File: config.mk
export PLATFORM = asap7
export DESIGN_NAME = fifo_ptr_sync_flat
export DESIGN_NICKNAME = d
export VERILOG_FILES = /design/src/rtl/fifo_ptr_sync_pkg.sv /design/src/rtl/fifo_ptr_sync_if.sv /design/src/rtl/fifo_ptr_sync_gray2bin.sv /design/src/rtl/fifo_ptr_sync.sv /design/src/flat_wrapper.sv
export SDC_FILE = /design/constraint.sdc
export NUM_CORES = 1
export LEC_CHECK = 0
export ABC_AREA = 1
export ABC_CLOCK_PERIOD_IN_PS = 350
export BUFFER_PORTS_ARGS = -buffer_cell BUFx3_ASAP7_75t_R
export CAP_MARGIN = 20
export CORE_MARGIN = 0.75
export CORE_UTILIZATION = 30
export CORNER = BC
export CTS_CLUSTER_DIAMETER = 30
export DETAILED_ROUTE_END_ITERATION = 7
export GPL_TIMING_DRIVEN = 0
export MAX_ROUTING_LAYER = M5
export RECOVER_POWER = 25
export SYNTH_ARGS = -nofsm -noshare
export SYNTH_HDL_FRONTEND = slang
export SYNTH_SLANG_ARGS = --single-unit
File: constraint.sdc
# times in ps, capacitances in fF
create_clock -name sync_clk -period 350 [get_ports sync_clk]
set_input_delay 70 -clock sync_clk [delete_from_list [all_inputs] [get_ports sync_clk]]
set_output_delay 70 -clock sync_clk [all_outputs]
set_load 1 [all_outputs]
File: src/rtl/fifo_ptr_sync_pkg.sv
// Shared constants and helpers for the gray-pointer synchroniser.
// Default widths and depths used by the FIFO instances.
package fifo_ptr_sync_pkg;

  localparam int DEF_ADDR_W = 4;
  localparam int DEF_STAGES = 2;

  // Pointer carries one extra wrap bit above the address.
  localparam int DEF_PTR_W = DEF_ADDR_W + 1;
  localparam int MAX_PTR_W = 16;

  typedef logic [MAX_PTR_W-1:0] ptr_max_t;

  // True when more than one bit is set: a legal gray step flips exactly one.
  function automatic logic multi_bit(input ptr_max_t x);
    return (x & (x - ptr_max_t'(1))) != '0;
  endfunction

endpackage

File: src/rtl/fifo_ptr_sync_if.sv
// Signal bundle between a FIFO side and its pointer synchroniser.
// master = the consuming FIFO logic, slave = the synchroniser itself.
interface fifo_ptr_sync_if
  import fifo_ptr_sync_pkg::*;
#(
  parameter int PTR_W = DEF_PTR_W
);
  logic [PTR_W-1:0] sync_in;
  logic             sync_err_clr;
  logic [PTR_W-1:0] sync_out;
  logic [PTR_W-1:0] sync_bin;
  logic [PTR_W-1:0] sync_delta;
  logic             sync_adv;
  logic             sync_valid;
  logic             sync_err;

  modport master (
    output sync_in, sync_err_clr,
    input  sync_out, sync_bin, sync_delta, sync_adv, sync_valid, sync_err
  );

  modport slave (
    input  sync_in, sync_err_clr,
    output sync_out, sync_bin, sync_delta, sync_adv, sync_valid, sync_err
  );
endinterface

File: src/rtl/fifo_ptr_sync_gray2bin.sv
// Combinational gray-to-binary converter, shared with the FIFO full/empty logic.
// Each binary bit is the xor of all gray bits at and above its position.
module gray2bin #(
  parameter int W = 5
) (
  input  logic [W-1:0] i_gray,
  output logic [W-1:0] o_bin
);

  // Prefix-xor from the MSB down, written per bit to avoid a feedback chain.
  always_comb begin
    o_bin = '0;
    for (int i = 0; i < W; i++) begin
      o_bin[i] = ^(i_gray >> i);
    end
  end

endmodule

File: src/rtl/fifo_ptr_sync.sv
// Gray-pointer synchroniser: configurable flop chain into sync_clk, binary
// conversion, per-cycle advance distance, and a sticky multi-bit-step flag.
module fifo_ptr_sync
  import fifo_ptr_sync_pkg::*;
#(
  parameter int PTR_W    = DEF_PTR_W,
  parameter int STAGES   = DEF_STAGES,
  parameter int CHECK_EN = 1
) (
  input  logic          sync_clk,
  input  logic          sync_rst,
  fifo_ptr_sync_if.slave bus
);

  localparam int                CNT_W   = $clog2(STAGES + 2);
  localparam logic [CNT_W-1:0]  CNT_MAX = CNT_W'(STAGES + 1);

  // Saturating warm-up increment.
  function automatic logic [CNT_W-1:0] sat_inc(input logic [CNT_W-1:0] c);
    return (c == CNT_MAX) ? c : c + 1'b1;
  endfunction

  (* ASYNC_REG = "TRUE" *) logic [PTR_W-1:0] r_chain [STAGES];
  logic [PTR_W-1:0] r_bin;
  logic [PTR_W-1:0] r_delta;
  logic             r_adv;
  logic [CNT_W-1:0] r_cnt;
  logic [PTR_W-1:0] w_out;
  logic [PTR_W-1:0] w_bin;
  logic [PTR_W-1:0] w_delta;
  logic             w_valid;
  logic             w_err;

  assign w_out   = r_chain[STAGES-1];
  assign w_delta = w_bin - r_bin;
  assign w_valid = (r_cnt == CNT_MAX);

  // Plain flop chain; nothing between stages so each flop only resolves metastability.
  always_ff @(posedge sync_clk or posedge sync_rst) begin
    if (sync_rst) begin
      for (int i = 0; i < STAGES; i++) r_chain[i] <= '0;
    end else begin
      r_chain[0] <= bus.sync_in;
      for (int i = 1; i < STAGES; i++) r_chain[i] <= r_chain[i-1];
    end
  end

  gray2bin #(.W(PTR_W)) u_gray2bin (
    .i_gray (w_out),
    .o_bin  (w_bin)
  );

  // Warm-up counter: outputs are trusted only once the chain holds post-reset data.
  always_ff @(posedge sync_clk or posedge sync_rst) begin
    if (sync_rst) r_cnt <= '0;
    else          r_cnt <= sat_inc(r_cnt);
  end

  // ---- stage p1: registered binary, advance distance and advance pulse ----
  // Delta and pulse are held at zero during warm-up so reset flush is not seen as motion.
  always_ff @(posedge sync_clk or posedge sync_rst) begin
    if (sync_rst) begin
      r_bin   <= '0;
      r_delta <= '0;
      r_adv   <= 1'b0;
    end else begin
      r_bin   <= w_bin;
      r_delta <= w_valid ? w_delta : '0;
      r_adv   <= w_valid && (w_delta != '0);
    end
  end

  generate
    if (CHECK_EN != 0) begin : g_check
      logic [PTR_W-1:0] r_prev;
      logic             r_err;
      logic             w_jump;

      assign w_jump = multi_bit(ptr_max_t'(w_out ^ r_prev));
      assign w_err  = r_err;

      // Previous synchronised gray, compared against the current one each cycle.
      always_ff @(posedge sync_clk or posedge sync_rst) begin
        if (sync_rst) r_prev <= '0;
        else          r_prev <= w_out;
      end

      // Sticky error; a new violation outranks a clear in the same cycle.
      always_ff @(posedge sync_clk or posedge sync_rst) begin
        if (sync_rst)                r_err <= 1'b0;
        else if (w_valid && w_jump)  r_err <= 1'b1;
        else if (bus.sync_err_clr)   r_err <= 1'b0;
      end
    end else begin : g_nocheck
      logic w_unused_clr;
      assign w_unused_clr = bus.sync_err_clr;
      assign w_err        = 1'b0;
    end
  endgenerate

  assign bus.sync_out   = w_out;
  assign bus.sync_bin   = r_bin;
  assign bus.sync_delta = r_delta;
  assign bus.sync_adv   = r_adv;
  assign bus.sync_valid = w_valid;
  assign bus.sync_err   = w_err;

endmodule

File: src/flat_wrapper.sv
// flat-port wrapper written by rule: the top's interface ports become plain ports
module fifo_ptr_sync_flat import fifo_ptr_sync_pkg::*;
#(
  parameter int PTR_W    = DEF_PTR_W,
  parameter int STAGES   = DEF_STAGES,
  parameter int CHECK_EN = 1
)
  (sync_clk, sync_rst, bus_sync_in, bus_sync_err_clr, bus_sync_out, bus_sync_bin, bus_sync_delta, bus_sync_adv, bus_sync_valid, bus_sync_err);
  fifo_ptr_sync_if #(.PTR_W(PTR_W)) bus_i ();
  input  logic sync_clk;
  input  logic sync_rst;
  input wire logic [$bits(bus_i.sync_in)-1:0] bus_sync_in;
  input wire logic [$bits(bus_i.sync_err_clr)-1:0] bus_sync_err_clr;
  output wire logic [$bits(bus_i.sync_out)-1:0] bus_sync_out;
  output wire logic [$bits(bus_i.sync_bin)-1:0] bus_sync_bin;
  output wire logic [$bits(bus_i.sync_delta)-1:0] bus_sync_delta;
  output wire logic [$bits(bus_i.sync_adv)-1:0] bus_sync_adv;
  output wire logic [$bits(bus_i.sync_valid)-1:0] bus_sync_valid;
  output wire logic [$bits(bus_i.sync_err)-1:0] bus_sync_err;
  assign bus_i.sync_in = bus_sync_in;
  assign bus_i.sync_err_clr = bus_sync_err_clr;
  assign bus_sync_out = bus_i.sync_out;
  assign bus_sync_bin = bus_i.sync_bin;
  assign bus_sync_delta = bus_i.sync_delta;
  assign bus_sync_adv = bus_i.sync_adv;
  assign bus_sync_valid = bus_i.sync_valid;
  assign bus_sync_err = bus_i.sync_err;
  fifo_ptr_sync #(.PTR_W(PTR_W), .STAGES(STAGES), .CHECK_EN(CHECK_EN)) u_core (.sync_clk(sync_clk), .sync_rst(sync_rst), .bus(bus_i));
endmodule
Word level (Yosys, flattened, before mapping)
Cells that the tools add are included.
W data, S select, Z words.
{"block": "word_totals", "regBits": 29, "inputBits": 8}
{"block": "classes", "eq_ne": 1, "n_reduce_logical": 10, "n_addsub": 3, "n_mux": 3, "bitwise_logic": 2}
{"cell": "$reduce_xor A5 Y1", "count": 5}
{"cell": "$and A16 B16 Y16", "count": 1}
{"cell": "$reduce_bool A16 Y1", "count": 1}
{"cell": "$sub A16 B1 Y16 const B", "count": 1}
{"cell": "$mux W5", "count": 1}
{"cell": "$reduce_bool A5 Y1", "count": 1}
{"cell": "$sub A5 B5 Y5", "count": 1}
{"cell": "$xor A5 B5 Y5", "count": 1}
{"cell": "$add A2 B1 Y2 const B", "count": 1}
{"cell": "$eq A2 B2 Y1 const B", "count": 1}
{"cell": "$logic_and A1 B1 Y1", "count": 2}
{"cell": "$mux W1", "count": 2}
{"cell": "$reduce_bool A2 Y1", "count": 1}

Depth between registers and ports, before layout
Gate-level depths: netlist of the first run.
{"block": "logic_depth", "word_depth": 6, "mapped_depth": 14, "depth_no_buf": 13}

Hierarchy
From an unflattened synthesis of the first run, not the netlist that was laid out.
{"block": "hier_totals", "cells_unflattened": 141, "area_unflattened_um2": 21.374}
{"module": "fifo_ptr_sync", "instances": 1, "area_each_um2": 19.362, "cells_per_inst": 122, "seq_area_each_um2": 10.993}
{"module": "gray2bin", "instances": 1, "area_each_um2": 2.012, "cells_per_inst": 19, "seq_area_each_um2": 0.000}

Worst setup path before layout of the first run
No wires, ideal clock.
{"block": "synth_timing", "kind": "register to register", "start": "reg u_core.r_chain, in the netlist u_core.bus.sync_out[4]", "end": "reg u_core.r_adv, in the netlist u_core.bus.sync_adv", "stages_incl_launch_ff": 14, "setup_ps": 14.9, "required_time_ps": 335.1, "arrival_ps": 251.3, "synth_period_minus_slack_ps": 266.2, "slack_ps": 83.8, "path_cell_list": "DFFASRHQNx1 > XOR2x2 > NAND2x2 > AOI21x1 > OAI21x1 > INVx1 > AO21x1 > NAND2x1 > FAx1 > XOR2x2 > NOR2x1 > NAND2x1 > OAI21x1 > NAND2x2"}
{"block": "synth_between", "elab_chain_len": 4, "elab_cells_between_ends": 8, "cone_classes": "1 x add/sub; 7 x reduce/logical"}
{"element": "from (decl)", "line_no": "fifo_ptr_sync.sv:23", "rtl": "(* ASYNC_REG = \"TRUE\" *) logic [PTR_W-1:0] r_chain [STAGES];"}
{"element": "$reduce_xor A5 Y1", "line_no": "fifo_ptr_sync_gray2bin.sv:14", "rtl": "o_bin[i] = ^(i_gray >> i);"}
{"element": "named net u_core.u_gray2bin.o_bin[3]", "line_no": "fifo_ptr_sync_gray2bin.sv:7", "rtl": "output logic [W-1:0] o_bin"}
{"element": "$sub A5 B5 Y5", "line_no": "fifo_ptr_sync.sv:35", "rtl": "assign w_delta = w_bin - r_bin;"}
{"element": "$reduce_bool A5 Y1", "line_no": "fifo_ptr_sync.sv:69", "rtl": "r_adv <= w_valid && (w_delta != '0);"}
{"element": "$logic_and A1 B1 Y1", "line_no": "fifo_ptr_sync.sv:69"}
{"element": "to (signal assigned)", "line_no": "fifo_ptr_sync.sv:69"}
{"element": "to (decl)", "line_no": "fifo_ptr_sync.sv:26", "rtl": "logic r_adv;"}
The timed path passes the listed nets, and every way through them passes these cells.
A chain may end at the register's enable or synchronous reset.

Worst setup path in the final report of the first run
{"block": "layout_timing", "start": "reg u_core.r_chain, in the netlist u_core.bus.sync_out[3]", "end": "reg u_core.r_adv, in the netlist u_core.bus.sync_adv"}
The elaborated chain is that of the path after synthesis.

==> impl_metrics.prom, run 1 <==
# TYPE chip_impl_metric gauge
chip_impl_metric{name="p_leak",unit="nW"} 11.6
chip_impl_info{name="yosys-top-cells-area",value="DFFASRHQNx1_ASAP7_75t_R (56%), INVx1_ASAP7_75t_R (6.4%), XOR2x2_ASAP7_75t_R (5.0%), NAND2x1_ASAP7_75t_R (3.7%), XNOR2x2_ASAP7_75t_R (3.4%)"} 1
chip_impl_metric{name="switching_share",unit=""} 0.339
chip_impl_metric{name="pwr_density_cell",unit="mW/mm^2"} 11600
chip_impl_metric{name="dp.cells",unit=""} 230
chip_impl_metric{name="detail-route-antenna-nets",unit=""} 0
chip_impl_metric{name="timing.fmax",unit="GHz"} 3.49
chip_impl_metric{name="yosysUniqueCellTypes",unit=""} 21
chip_impl_info{name="crit_family",value="XOR/XNOR gates"} 1
chip_impl_metric{name="p_switching",unit="mW"} 0.0958
chip_impl_metric{name="grtUsageTotal",unit=""} 0.0501
chip_impl_metric{name="postCtsSetupRepairBufs",unit=""} 0
chip_impl_metric{name="required_time_of_the_worst_setup_path",unit="ps"} 375
chip_impl_metric{name="critical_path.max_fanout",unit=""} 5
chip_impl_info{name="worst_path_max_delay_cell",value="DFFASRHQNx1_ASAP7_75t_R"} 1
chip_impl_metric{name="power.clock.fraction",unit=""} 0.180
chip_impl_metric{name="ctsResizeCount",unit=""} 0
chip_impl_metric{name="yosysWarningCount",unit=""} 1
chip_impl_metric{name="portBuffers",unit=""} 25
chip_impl_metric{name="cts_sink_count",unit=""} 28
chip_impl_metric{name="grt.overflow.total",unit=""} 0
chip_impl_metric{name="gp_congestion",unit=""} 0.590
chip_impl_metric{name="grt_max_degree",unit=""} 29
chip_impl_metric{name="ioPinCount",unit=""} 26
chip_impl_metric{name="drive_above_1_share",unit=""} 0.335
chip_impl_info{name="post-synth-top-area-cell",value="DFFASRHQNx1_ASAP7_75t_R"} 1
chip_impl_info{name="synth_commonest_cells",value="DFFASRHQNx1_ASAP7_75t_R (28), INVx1_ASAP7_75t_R (28), NAND2x1_ASAP7_75t_R (8), BUFx2_ASAP7_75t_R (6), XOR2x2_ASAP7_75t_R (6)"} 1
chip_impl_info{name="outcome",value="finished, final reports clean"} 1
chip_impl_metric{name="critical_path_arrival",unit="ps"} 312
chip_impl_info{name="end_kind",value="register"} 1
chip_impl_metric{name="layout-area-overhead-vs-synth",unit="%"} 27.5
chip_impl_metric{name="die_y",unit="um"} 9.47
chip_impl_metric{name="die_w",unit="um"} 9.47
chip_impl_metric{name="place_hpwl",unit="um"} 196
chip_impl_metric{name="timing.reg2reg.worst_path_depth",unit=""} 13
chip_impl_metric{name="wire_per_inst",unit="um"} 1.03
chip_impl_metric{name="fill_cells",unit=""} 322
chip_impl_metric{name="sequentialPowerShare",unit=""} 0.461
chip_impl_info{name="worst-setup-path-type",value="register to register"} 1
chip_impl_metric{name="number_of_cells_traversed_by_the_worst_hold_path",unit=""} 1
chip_impl_metric{name="hold_viol_final",unit=""} 0
chip_impl_metric{name="relSlewSlack",unit=""} 0.462
chip_impl_metric{name="stdcell_count",unit=""} 234
chip_impl_metric{name="max_stage_delay",unit="ps"} 63
chip_impl_metric{name="placed_area",unit="um^2"} 24.1
chip_impl_metric{name="max_cap_violations",unit=""} 0
chip_impl_metric{name="intPower",unit="mW"} 0.187
chip_impl_metric{name="drc",unit=""} 0
chip_impl_info{name="grt_setup_unrepaired",value="false"} 1
chip_impl_metric{name="synth.top_cell.area_share",unit=""} 0.557
chip_impl_metric{name="cts-buffers-inserted",unit=""} 3
chip_impl_info{name="timing.hold.worst.class",value="input port to register"} 1
chip_impl_metric{name="core_area",unit="um^2"} 62.2
chip_impl_metric{name="fin_setup_tns",unit="ps"} 0
chip_impl_metric{name="final_net_count",unit=""} 187
chip_impl_metric{name="detailroute.wirelength.m4",unit="um"} 15
chip_impl_metric{name="async_reset_ff_frac",unit=""} 1.00
chip_impl_metric{name="share_of_total_power_in_combinational_logic",unit=""} 0.358
chip_impl_metric{name="drt_first_iter_violations",unit=""} 17
chip_impl_metric{name="period_needed",unit="ps"} 286
chip_impl_metric{name="dieArea",unit="um^2"} 89.7
chip_impl_metric{name="final-max-slew-violation-count",unit=""} 0
chip_impl_info{name="cts.root.buffer_cell",value="BUFx2_ASAP7_75t_R"} 1
chip_impl_metric{name="avgViaCountPerCell",unit=""} 4.41
chip_impl_metric{name="clockBufferDepth",unit=""} 2
chip_impl_metric{name="setup_violations",unit=""} 0
chip_impl_metric{name="syn-instance-count",unit=""} 120
chip_impl_info{name="crit-reg2reg-capture",value="u_core.bus.sync_adv$_DFF_PP0_"} 1
chip_impl_metric{name="postCtsHoldBufs",unit=""} 0
chip_impl_metric{name="ctsHtreeMaxLevel",unit=""} 1
chip_impl_metric{name="m3_wirelength",unit="um"} 125
chip_impl_metric{name="number_of_gates_on_the_worst_path_with_buffers_counted",unit=""} 13
chip_impl_metric{name="antenna_cells",unit=""} 0
chip_impl_metric{name="fin_skew",unit="ps"} 3.94
chip_impl_metric{name="routed_wl",unit="um"} 242
chip_impl_metric{name="avgSynthCellArea",unit="um^2"} 0.159
chip_impl_metric{name="mappedNetlistArea",unit="um^2"} 19.1
chip_impl_metric{name="final_cell_area",unit="um^2"} 24.3
chip_impl_metric{name="fin_total_pwr",unit="mW"} 0.283
chip_impl_metric{name="fin_crit_sh",unit=""} 0.818
chip_impl_metric{name="timing.reg2reg.setup_slack",unit="ps"} 64
chip_impl_info{name="timing.rr.start",value="u_core.bus.sync_out[3]$_DFF_PP0_"} 1
chip_impl_info{name="first_element_of_the_critical_path",value="u_core.bus.sync_out[3]$_DFF_PP0_"} 1
chip_impl_metric{name="worst_hold_slack",unit="ps"} 26.2
chip_impl_info{name="crit_path_start_kind",value="register"} 1
chip_impl_metric{name="first_global_vias",unit=""} 1046
chip_impl_info{name="synth-main-ff-cell",value="DFFASRHQNx1_ASAP7_75t_R"} 1
chip_impl_metric{name="placement_rows",unit=""} 29
chip_impl_metric{name="wl_m2",unit="um"} 93
chip_impl_metric{name="start_util",unit=""} 0.307
chip_impl_info{name="critical_path.endpoint",value="u_core.bus.sync_adv$_DFF_PP0_"} 1
chip_impl_metric{name="first_pass_iters",unit=""} 3
chip_impl_metric{name="yosys_register_bits",unit=""} 28
chip_impl_info{name="tritoncts_clock_tree",value="built"} 1
chip_impl_info{name="timing.critical_path.cells",value="XOR2x2 -> NAND2x2 -> AOI21x1 -> OAI21x1 -> INVx1 -> AO21x1 -> NAND2x1 -> FAx1 -> XOR2x2 -> NOR2x1 -> NAND2x1 -> OAI21x1 -> NAND2x2"} 1
chip_impl_metric{name="clk_latency_worst_skew_pair",unit="ps"} 39
chip_impl_metric{name="worst_pin_slew",unit="ps"} 172
chip_impl_metric{name="buffers_inverters_on_critical_path",unit=""} 1
chip_impl_metric{name="via_count",unit=""} 1031
chip_impl_metric{name="ir_drop",unit="uV"} 2320
chip_impl_metric{name="wire_length_of_the_first_global_routing_pass",unit="um"} 440
chip_impl_metric{name="path_clk_slew",unit="ps"} 36
chip_impl_metric{name="synth_sequential_area_ratio",unit=""} 0.557
-- kinds of logic (layout without fill, tap and decap cells) --
logic type	Yosys count	in the layout	synth area share
other	1	28	0.00229
buffers and inverters	37	66	0.0979
adder cells (fa/ha/maj)	3	3	0.0283
XOR/XNOR	12	12	0.102
flip-flops	28	28	0.557
AND/OR/NAND/NOR	25	25	0.127
AO/OA/AOI/OAI	14	14	0.0856
-- through the flow --
step,worst slack [ps],utilization
after floorplan,83.8,-
after global placement,70.8,0.388
after detailed placement,69.9,0.388
after CTS,61.8,0.393
after global routing,51.4,0.391
final,63.8,0.391
-- worst min path at each step --
stage,from,to
floorplan,u_core.r_chain[5]$_DFF_PP0_,u_core.bus.sync_out[0]$_DFF_PP0_
finish,bus_sync_in[3],u_core.r_chain[8]$_DFF_PP0_
global route,bus_sync_in[3],u_core.r_chain[8]$_DFF_PP0_
detailed placement,u_core.r_chain[8]$_DFF_PP0_,u_core.bus.sync_out[3]$_DFF_PP0_
global placement,u_core.r_chain[6]$_DFF_PP0_,u_core.bus.sync_out[1]$_DFF_PP0_
CTS,bus_sync_in[3],u_core.r_chain[8]$_DFF_PP0_
-- flip-flops by register name, summed over array words and instances (netlist names) --
name / count
u_core.bus.sync_adv: 1
u_core.bus.sync_delta: 5
u_core.bus.sync_out: 5
u_core.bus.sync_bin: 4
u_core.g_check.r_prev: 5
u_core.r_chain: 5
u_core.bus.sync_err: 1
u_core.r_cnt: 2
-- cell usage in the layout (no fill, tap or decap), drive strengths merged --
cell / instances
INV: 31
TIEHI: 28
NAND2: 12
MAJ: 1
OAI21: 5
DFFASRHQN: 28
NOR2: 5
OR2: 2
XNOR2: 4
AO21: 2
BUF: 35
AND2: 4
FA: 2
AOI21: 5
OAI22: 2
XOR2: 8
AND3: 2
-- power groups by stage --
stage	Sequential, mW	Combinational (mW)	Clock [mW]
after floorplan	0.133	0.0760	0
after global placement	0.133	0.102	0
after detailed placement	0.134	0.103	0
after CTS	0.131	0.103	0.0524
after global routing	0.132	0.107	0.0562
final	0.130	0.101	0.0509
-- layout make-up --
class / count / area, um^2 / area share
Buffer: 7 / 0.510 / 0.0210
Clock buffer: 3 / 0.219 / 0.00899
Clock inverter: 1 / 0.0729 / 0.00300
Inverter: 30 / 1.34 / 0.0552
Multi-Input combinational cell: 54 / 6.55 / 0.269
Sequential cell: 28 / 10.6 / 0.436
Tap cell: 58 / 1.69 / 0.0695
Tie cell: 28 / 1.22 / 0.0504
Timing Repair Buffer: 25 / 2.10 / 0.0863
-- metal layers --
| metal | track usage | vias to the layer above | share of wire |
|---|---|---|---|
| M1 | - | 419 | - |
| M2 | 0.0776 | 571 | 0.38 |
| M3 | 0.0814 | 29 | 0.52 |
| M4 | 0.0181 | 12 | 0.062 |
| M5 | 0.0102 | 0 | 0.033 |
| M6 | - | 0 | 0 |
| M7 | - | - | 0 |
No activity file was read; power rests on OpenSTA's default activity.
==> run 2: changes to the inputs <==
--- a/config.mk
+++ b/config.mk
@@ -6,7 +6,7 @@
 export NUM_CORES = 1
 export LEC_CHECK = 0
 export ABC_AREA = 1
-export ABC_CLOCK_PERIOD_IN_PS = 350
+export ABC_CLOCK_PERIOD_IN_PS = 250
 export BUFFER_PORTS_ARGS = -buffer_cell BUFx3_ASAP7_75t_R
 export CAP_MARGIN = 20
 export CORE_MARGIN = 0.75
==> constraint.sdc (replaced) <==
# times in ps, capacitances in fF
create_clock -name sync_clk -period 250 [get_ports sync_clk]
set_input_delay 50 -clock sync_clk [delete_from_list [all_inputs] [get_ports sync_clk]]
set_output_delay 50 -clock sync_clk [all_outputs]
set_load 1 [all_outputs]
==> run 2 against run 1 <==
  * The flow now finishes with violations (setup timing)
  * Highest routed layer unchanged
  * Sequential power grew 40%
  * Via count grew 2.7%
  * Clock skew rose by 1.2 ps
  * Largest cell class unchanged
  * Final cell count grew 2.6%
  * Combinational power increased by 47%
  * Sequential share of layout area is 0.95 points lower
==> impl_metrics.prom, run 2 (same netlist as run 1, synthesis figures left out) <==
# TYPE chip_impl_metric gauge
chip_impl_info{name="outcome",value="complete, but fails checks"} 1
chip_impl_info{name="failed_checks",value="setup timing"} 1
chip_impl_info{name="min-delay-start",value="bus_sync_in[0]"} 1
chip_impl_metric{name="wl_m2",unit="um"} 92
chip_impl_metric{name="place_hpwl",unit="um"} 191
chip_impl_metric{name="start_util",unit=""} 0.307
chip_impl_metric{name="postCtsHoldBufs",unit=""} 0
chip_impl_metric{name="pre_cts_ws",unit="ps"} -30.4
chip_impl_metric{name="fin_skew",unit="ps"} 5.13
chip_impl_metric{name="timing.reg2reg.worst_path_depth",unit=""} 13
chip_impl_metric{name="layout-area-overhead-vs-synth",unit="%"} 30.3
chip_impl_info{name="timing.critical_path.cells",value="XOR2x2 -> NAND2x1 -> AOI21x1 -> OAI21x1 -> INVx1 -> AO21x1 -> NAND2x1 -> FAx1 -> XOR2x2 -> NOR2x1 -> NAND2x1 -> OAI21x1 -> NAND2x2"} 1
chip_impl_metric{name="detailroute.wirelength.m4",unit="um"} 14
chip_impl_metric{name="core_area",unit="um^2"} 62.2
chip_impl_metric{name="ioPinCount",unit=""} 26
chip_impl_info{name="end_kind",value="register"} 1
chip_impl_metric{name="pwr_density_cell",unit="mW/mm^2"} 16100
chip_impl_metric{name="max_stage_delay",unit="ps"} 59
chip_impl_metric{name="final-max-slew-violation-count",unit=""} 0
chip_impl_metric{name="cts-buffers-inserted",unit=""} 3
chip_impl_metric{name="path_clk_slew",unit="ps"} 37
chip_impl_metric{name="number_of_cells_traversed_by_the_worst_hold_path",unit=""} 1
chip_impl_info{name="grt_setup_unrepaired",value="true"} 1
chip_impl_metric{name="p_switching",unit="mW"} 0.134
chip_impl_info{name="tritoncts_clock_tree",value="built"} 1
chip_impl_metric{name="worst_pin_slew",unit="ps"} 172
chip_impl_metric{name="gp_congestion",unit=""} 0.568
chip_impl_info{name="worst_path_max_delay_cell",value="DFFASRHQNx1_ASAP7_75t_R"} 1
chip_impl_metric{name="placement_rows",unit=""} 29
chip_impl_metric{name="wire_per_inst",unit="um"} 1.00
chip_impl_metric{name="period_needed",unit="ps"} 271
chip_impl_metric{name="required_time_of_the_worst_setup_path",unit="ps"} 276
chip_impl_metric{name="timing.final.ws_setup",unit="ps"} -20.7
chip_impl_metric{name="clk_latency_worst_skew_pair",unit="ps"} 39
chip_impl_info{name="crit_family",value="XOR/XNOR gates"} 1
chip_impl_metric{name="number_of_gates_on_the_worst_path_with_buffers_counted",unit=""} 13
chip_impl_metric{name="grt.overflow.total",unit=""} 0
chip_impl_metric{name="share_of_total_power_in_combinational_logic",unit=""} 0.369
chip_impl_metric{name="p_leak",unit="nW"} 12.1
chip_impl_metric{name="routed_wl",unit="um"} 240
chip_impl_metric{name="grt_max_degree",unit=""} 29
chip_impl_metric{name="dieArea",unit="um^2"} 89.7
chip_impl_metric{name="critical_path_arrival",unit="ps"} 296
chip_impl_metric{name="grtUsageTotal",unit=""} 0.0510
chip_impl_info{name="critPathMostFrequentCell",value="NAND2x1_ASAP7_75t_R"} 1
chip_impl_metric{name="drive_above_1_share",unit=""} 0.357
chip_impl_info{name="timing.rr.start",value="u_core.bus.sync_out[3]$_DFF_PP0_"} 1
chip_impl_metric{name="sequentialPowerShare",unit=""} 0.455
chip_impl_metric{name="ir_drop",unit="uV"} 3110
chip_impl_metric{name="power.clock.fraction",unit=""} 0.177
chip_impl_metric{name="die_y",unit="um"} 9.47
chip_impl_metric{name="wire_length_of_the_first_global_routing_pass",unit="um"} 440
chip_impl_metric{name="detail-route-antenna-nets",unit=""} 0
chip_impl_info{name="timing.hold.worst.class",value="input port to register"} 1
chip_impl_metric{name="drc",unit=""} 0
chip_impl_metric{name="fin_crit_sh",unit=""} 1.08
chip_impl_metric{name="max_cap_violations",unit=""} 0
chip_impl_metric{name="critical_path.max_fanout",unit=""} 5
chip_impl_info{name="worst-setup-path-type",value="register to register"} 1
chip_impl_metric{name="clockBufferDepth",unit=""} 2
chip_impl_metric{name="first_global_vias",unit=""} 1076
chip_impl_metric{name="setup_violations",unit=""} 1
chip_impl_metric{name="die_w",unit="um"} 9.47
chip_impl_info{name="first_element_of_the_critical_path",value="u_core.bus.sync_out[3]$_DFF_PP0_"} 1
chip_impl_metric{name="ctsHtreeMaxLevel",unit=""} 1
chip_impl_metric{name="cts_sink_count",unit=""} 28
chip_impl_info{name="cts.root.buffer_cell",value="BUFx2_ASAP7_75t_R"} 1
chip_impl_metric{name="relSlewSlack",unit=""} 0.464
chip_impl_metric{name="worst_hold_slack",unit="ps"} 5.72
chip_impl_metric{name="portBuffers",unit=""} 25
chip_impl_metric{name="drt_first_iter_violations",unit=""} 19
chip_impl_metric{name="m3_wirelength",unit="um"} 125
chip_impl_metric{name="antenna_cells",unit=""} 0
chip_impl_metric{name="final_net_count",unit=""} 193
chip_impl_metric{name="via_count",unit=""} 1059
chip_impl_metric{name="timing.fmax",unit="GHz"} 3.69
chip_impl_metric{name="avgViaCountPerCell",unit=""} 4.41
chip_impl_metric{name="intPower",unit="mW"} 0.266
chip_impl_metric{name="first_pass_iters",unit=""} 2
chip_impl_metric{name="hold_viol_final",unit=""} 0
chip_impl_info{name="commonest_cells_after_routing_fill_and_taps_aside",value="INVx1_ASAP7_75t_R (28), DFFASRHQNx1_ASAP7_75t_R (28), TIEHIx1_ASAP7_75t_R (28), BUFx3_ASAP7_75t_R (26), BUFx2_ASAP7_75t_R (15)"} 1
chip_impl_metric{name="switching_share",unit=""} 0.335
chip_impl_metric{name="buffers_inverters_on_critical_path",unit=""} 1
chip_impl_info{name="crit_path_start_kind",value="register"} 1
[run 2: layer usage]
layer / vias up / share of wire / track usage
M1: 430 / - / -
M2: 581 / 0.38 / 0.0796
M3: 36 / 0.52 / 0.0818
M4: 12 / 0.058 / 0.0162
M5: 0 / 0.029 / 0.0136
M6: 0 / 0 / -
M7: - / 0 / -
[run 2: through the flow]
stage                     utilization  setup TNS (ps)  std cells  power [mW]  instance area (um^2)
after floorplan                     -           -15.7        147       0.292                  20.3
after global placement          0.388           -37.0        230       0.330                  24.1
after detailed placement        0.388           -38.5        230       0.331                  24.1
after CTS                       0.400           -22.0        239       0.405                  24.9
after global routing            0.400           -41.0        240       0.420                  24.9
final                           0.400           -20.7        240       0.401                  24.9
[run 2: power groups by stage]
stage / Clock (mW) / Sequential (mW) / Combinational (mW)
6_report: 0.0708 / 0.182 / 0.148
5_1_grt: 0.0794 / 0.184 / 0.157
4_1_cts: 0.0729 / 0.183 / 0.149
3_5_place_dp: 0 / 0.187 / 0.144
3_3_place_gp: 0 / 0.187 / 0.143
2_1_floorplan: 0 / 0.186 / 0.106
[run 2: worst paths after layout]
| check | endpoint | slack [ps] |
|---|---|---|
| max | u_core.bus.sync_adv$_DFF_PP0_ | -21 |
| max in group asynchronous | u_core.bus.sync_bin[3]$_DFF_PP0_ | 172 |
| min reg2reg | u_core.bus.sync_out[1]$_DFF_PP0_ | 32 |
| min in group asynchronous | u_core.r_chain[7]$_DFF_PP0_ | 49 |
| max reg2reg | u_core.bus.sync_adv$_DFF_PP0_ | -21 |
| min | u_core.r_chain[5]$_DFF_PP0_ | 6 |
[run 2: repair_timing]
item                       CTS  global route
setup buffers                5             1
pin swaps                    3             3
setup endpoints to repair    3             3
resized for setup            0             0
[run 2: area by class of cell]
type	instances	area [um^2]
flip-flops and latches	28	10.6
fillers	307	37.3
clock buffers	3	0.219
inverters	30	1.34
clock inverters	1	0.0729
well taps	58	1.69
plain buffers	7	0.525
multi-input cells	54	6.55
tie cells	28	1.22
repair buffers	31	2.62
==> run 3: changes to the inputs <==
--- a/config.mk
+++ b/config.mk
@@ -17,6 +17,7 @@
 export GPL_TIMING_DRIVEN = 0
 export MAX_ROUTING_LAYER = M5
 export RECOVER_POWER = 25
+export SKIP_CTS_REPAIR_TIMING = 1
 export SYNTH_ARGS = -nofsm -noshare
 export SYNTH_HDL_FRONTEND = slang
 export SYNTH_SLANG_ARGS = --single-unit
==> run 3 against run 2 <==
  * The run still ends with setup timing unresolved
  * Total power up 1.5%
  * Register-to-register slack worse by 3 ps
  * Global-route usage shrank 0.053 points
  * Worst hold slack lost 0.55 ps
  * Via count is 1.2% higher
  * Combinational power rose by 4%
  * Routed wire length is 2.1% higher
==> impl_metrics.prom, run 3 (same netlist as run 1, synthesis figures left out) <==
# TYPE chip_impl_metric gauge
chip_impl_info{name="outcome",value="complete, but fails checks"} 1
chip_impl_info{name="failed_checks",value="setup timing"} 1
chip_impl_metric{name="drive_above_1_share",unit=""} 0.361
chip_impl_metric{name="pwr_density_cell",unit="mW/mm^2"} 16300
chip_impl_metric{name="detail-route-antenna-nets",unit=""} 0
chip_impl_metric{name="dp.cells",unit=""} 230
chip_impl_metric{name="stdcell_count",unit=""} 241
chip_impl_metric{name="grt.overflow.total",unit=""} 0
chip_impl_metric{name="ioPinCount",unit=""} 26
chip_impl_metric{name="start_util",unit=""} 0.307
chip_impl_metric{name="placed_area",unit="um^2"} 24.1
chip_impl_metric{name="wire_per_inst",unit="um"} 1.02
chip_impl_metric{name="relSlewSlack",unit=""} 0.463
chip_impl_metric{name="ctsHtreeMaxLevel",unit=""} 1
chip_impl_metric{name="grtUsageTotal",unit=""} 0.0505
chip_impl_info{name="first_element_of_the_critical_path",value="u_core.bus.sync_out[3]$_DFF_PP0_"} 1
chip_impl_metric{name="die_w",unit="um"} 9.47
chip_impl_metric{name="final_core_util",unit=""} 0.401
chip_impl_metric{name="p_leak",unit="nW"} 12.1
chip_impl_info{name="tritoncts_clock_tree",value="built"} 1
chip_impl_metric{name="fin_setup_tns",unit="ps"} -32.0
chip_impl_metric{name="die_y",unit="um"} 9.47
chip_impl_metric{name="max_cap_violations",unit=""} 0
chip_impl_info{name="critical_path.endpoint",value="u_core.bus.sync_adv$_DFF_PP0_"} 1
chip_impl_metric{name="required_time_of_the_worst_setup_path",unit="ps"} 276
chip_impl_metric{name="dieArea",unit="um^2"} 89.7
chip_impl_metric{name="timing.reg2reg.worst_path_depth",unit=""} 11
chip_impl_metric{name="path_clk_slew",unit="ps"} 37
chip_impl_metric{name="clockBufferDepth",unit=""} 2
chip_impl_metric{name="final_net_count",unit=""} 194
chip_impl_metric{name="critical_path.max_fanout",unit=""} 5
chip_impl_metric{name="placement_rows",unit=""} 29
chip_impl_metric{name="via_count",unit=""} 1072
chip_impl_metric{name="layout-area-overhead-vs-synth",unit="%"} 30.8
chip_impl_info{name="crit-reg2reg-capture",value="u_core.bus.sync_adv$_DFF_PP0_"} 1
chip_impl_info{name="timing.rr.start",value="u_core.bus.sync_out[3]$_DFF_PP0_"} 1
chip_impl_metric{name="routed_wl",unit="um"} 245
chip_impl_metric{name="setup_violations",unit=""} 2
chip_impl_metric{name="drc",unit=""} 0
chip_impl_metric{name="antenna_cells",unit=""} 0
chip_impl_metric{name="final-max-slew-violation-count",unit=""} 0
chip_impl_metric{name="ir_drop",unit="uV"} 3130
chip_impl_metric{name="worst_pin_slew",unit="ps"} 172
chip_impl_metric{name="clk_latency_worst_skew_pair",unit="ps"} 39
chip_impl_metric{name="first_pass_iters",unit=""} 2
chip_impl_info{name="worst-setup-path-type",value="register to register"} 1
chip_impl_metric{name="cts-buffers-inserted",unit=""} 3
chip_impl_metric{name="gp_congestion",unit=""} 0.568
chip_impl_metric{name="number_of_cells_traversed_by_the_worst_hold_path",unit=""} 1
chip_impl_metric{name="drt_first_iter_violations",unit=""} 18
chip_impl_metric{name="fin_skew",unit="ps"} 5.58
chip_impl_metric{name="fin_crit_sh",unit=""} 1.10
chip_impl_metric{name="first_global_vias",unit=""} 1048
chip_impl_metric{name="wire_length_of_the_first_global_routing_pass",unit="um"} 434
chip_impl_metric{name="place_hpwl",unit="um"} 191
chip_impl_metric{name="critical_path_arrival",unit="ps"} 300
chip_impl_metric{name="hold_viol_final",unit=""} 0
chip_impl_metric{name="grt_max_degree",unit=""} 29
chip_impl_metric{name="timing.final.ws_setup",unit="ps"} -23.8
chip_impl_metric{name="period_needed",unit="ps"} 274
chip_impl_metric{name="portBuffers",unit=""} 25
chip_impl_info{name="grt_setup_unrepaired",value="true"} 1
chip_impl_info{name="cts.root.buffer_cell",value="BUFx2_ASAP7_75t_R"} 1
chip_impl_info{name="end_kind",value="register"} 1
chip_impl_info{name="crit_path_start_kind",value="register"} 1
chip_impl_metric{name="avgViaCountPerCell",unit=""} 4.45
chip_impl_metric{name="final_cell_area",unit="um^2"} 24.9
chip_impl_info{name="timing.hold.worst.class",value="input port to register"} 1
chip_impl_metric{name="timing.reg2reg.setup_slack",unit="ps"} -24
chip_impl_info{name="commonest_cells_after_routing_fill_and_taps_aside",value="INVx1_ASAP7_75t_R (28), DFFASRHQNx1_ASAP7_75t_R (28), TIEHIx1_ASAP7_75t_R (28), BUFx3_ASAP7_75t_R (27), BUFx2_ASAP7_75t_R (15)"} 1
chip_impl_metric{name="cts_sink_count",unit=""} 28
chip_impl_metric{name="pre_cts_ws",unit="ps"} -30.4
chip_impl_metric{name="core_area",unit="um^2"} 62.2
chip_impl_metric{name="timing.fmax",unit="GHz"} 3.65
==> run 3: stage by stage <==
stage / hold WS (ps) / power [mW]
after floorplan: 30.8 / 0.292
after global routing: 0.953 / 0.426
final: 5.16 / 0.407
after CTS: 4.14 / 0.399
after global placement: 30.9 / 0.330
after detailed placement: 31.3 / 0.331
==> run 3: cell type report <==
cell class              instances  area (um^2)
fillers                       308         37.2
flip-flops and latches         28         10.6
multi-input cells              54         6.55
repair buffers                 32         2.71
well taps                      58         1.69
inverters                      30         1.34
tie cells                      28         1.22
plain buffers                   7        0.525
clock buffers                   3        0.219
clock inverters                 1       0.0729
==> run 3: where the power goes <==
| part | internal (mW) | switching [mW] | leakage, nW |
|---|---|---|---|
| sequential | 0.169 | 0.0128 | 3.38 |
| combinational | 0.0823 | 0.0713 | 8.59 |
| clock | 0.0190 | 0.0521 | 0.179 |
==> run 3: how the worst min path moves through the flow <==
stage / startpoint / to / slack, ps
2_1_floorplan: u_core.r_chain[5]$_DFF_PP0_ / u_core.bus.sync_out[0]$_DFF_PP0_ / 31
3_3_place_gp: u_core.r_chain[6]$_DFF_PP0_ / u_core.bus.sync_out[1]$_DFF_PP0_ / 31
3_5_place_dp: u_core.r_chain[6]$_DFF_PP0_ / u_core.bus.sync_out[1]$_DFF_PP0_ / 31
4_1_cts: bus_sync_in[3] / u_core.r_chain[8]$_DFF_PP0_ / 4
5_1_grt: bus_sync_in[3] / u_core.r_chain[8]$_DFF_PP0_ / 1
6_report: bus_sync_in[0] / u_core.r_chain[5]$_DFF_PP0_ / 5
==> run 3: worst max-delay path, stage by stage, from the launching register on <==
cell and delay, ps:
DFFASRHQNx1_ASAP7_75t_R 59, XOR2x2_ASAP7_75t_R 39, XOR2x2_ASAP7_75t_R 35, OAI22x1_ASAP7_75t_R 10, AO21x1_ASAP7_75t_R 18, NAND2x1_ASAP7_75t_R 11, FAx1_ASAP7_75t_R 30, INVx1_ASAP7_75t_R 13
NOR2x1_ASAP7_75t_R 11, NAND2x1_ASAP7_75t_R 12, OAI21x1_ASAP7_75t_R 10, NAND2x2_ASAP7_75t_R 9
==> run 3: routing by layer <==
metal  vias up  wire length (um)  global-route usage  share of wire
M1         432                 -                   -              -
M2         586                92              0.0800           0.38
M3          42               130              0.0796           0.53
M4          12                16              0.0162          0.065
M5           0                 7              0.0136          0.029
M6           0                 0                   -              0
M7           -                 0                   -              0
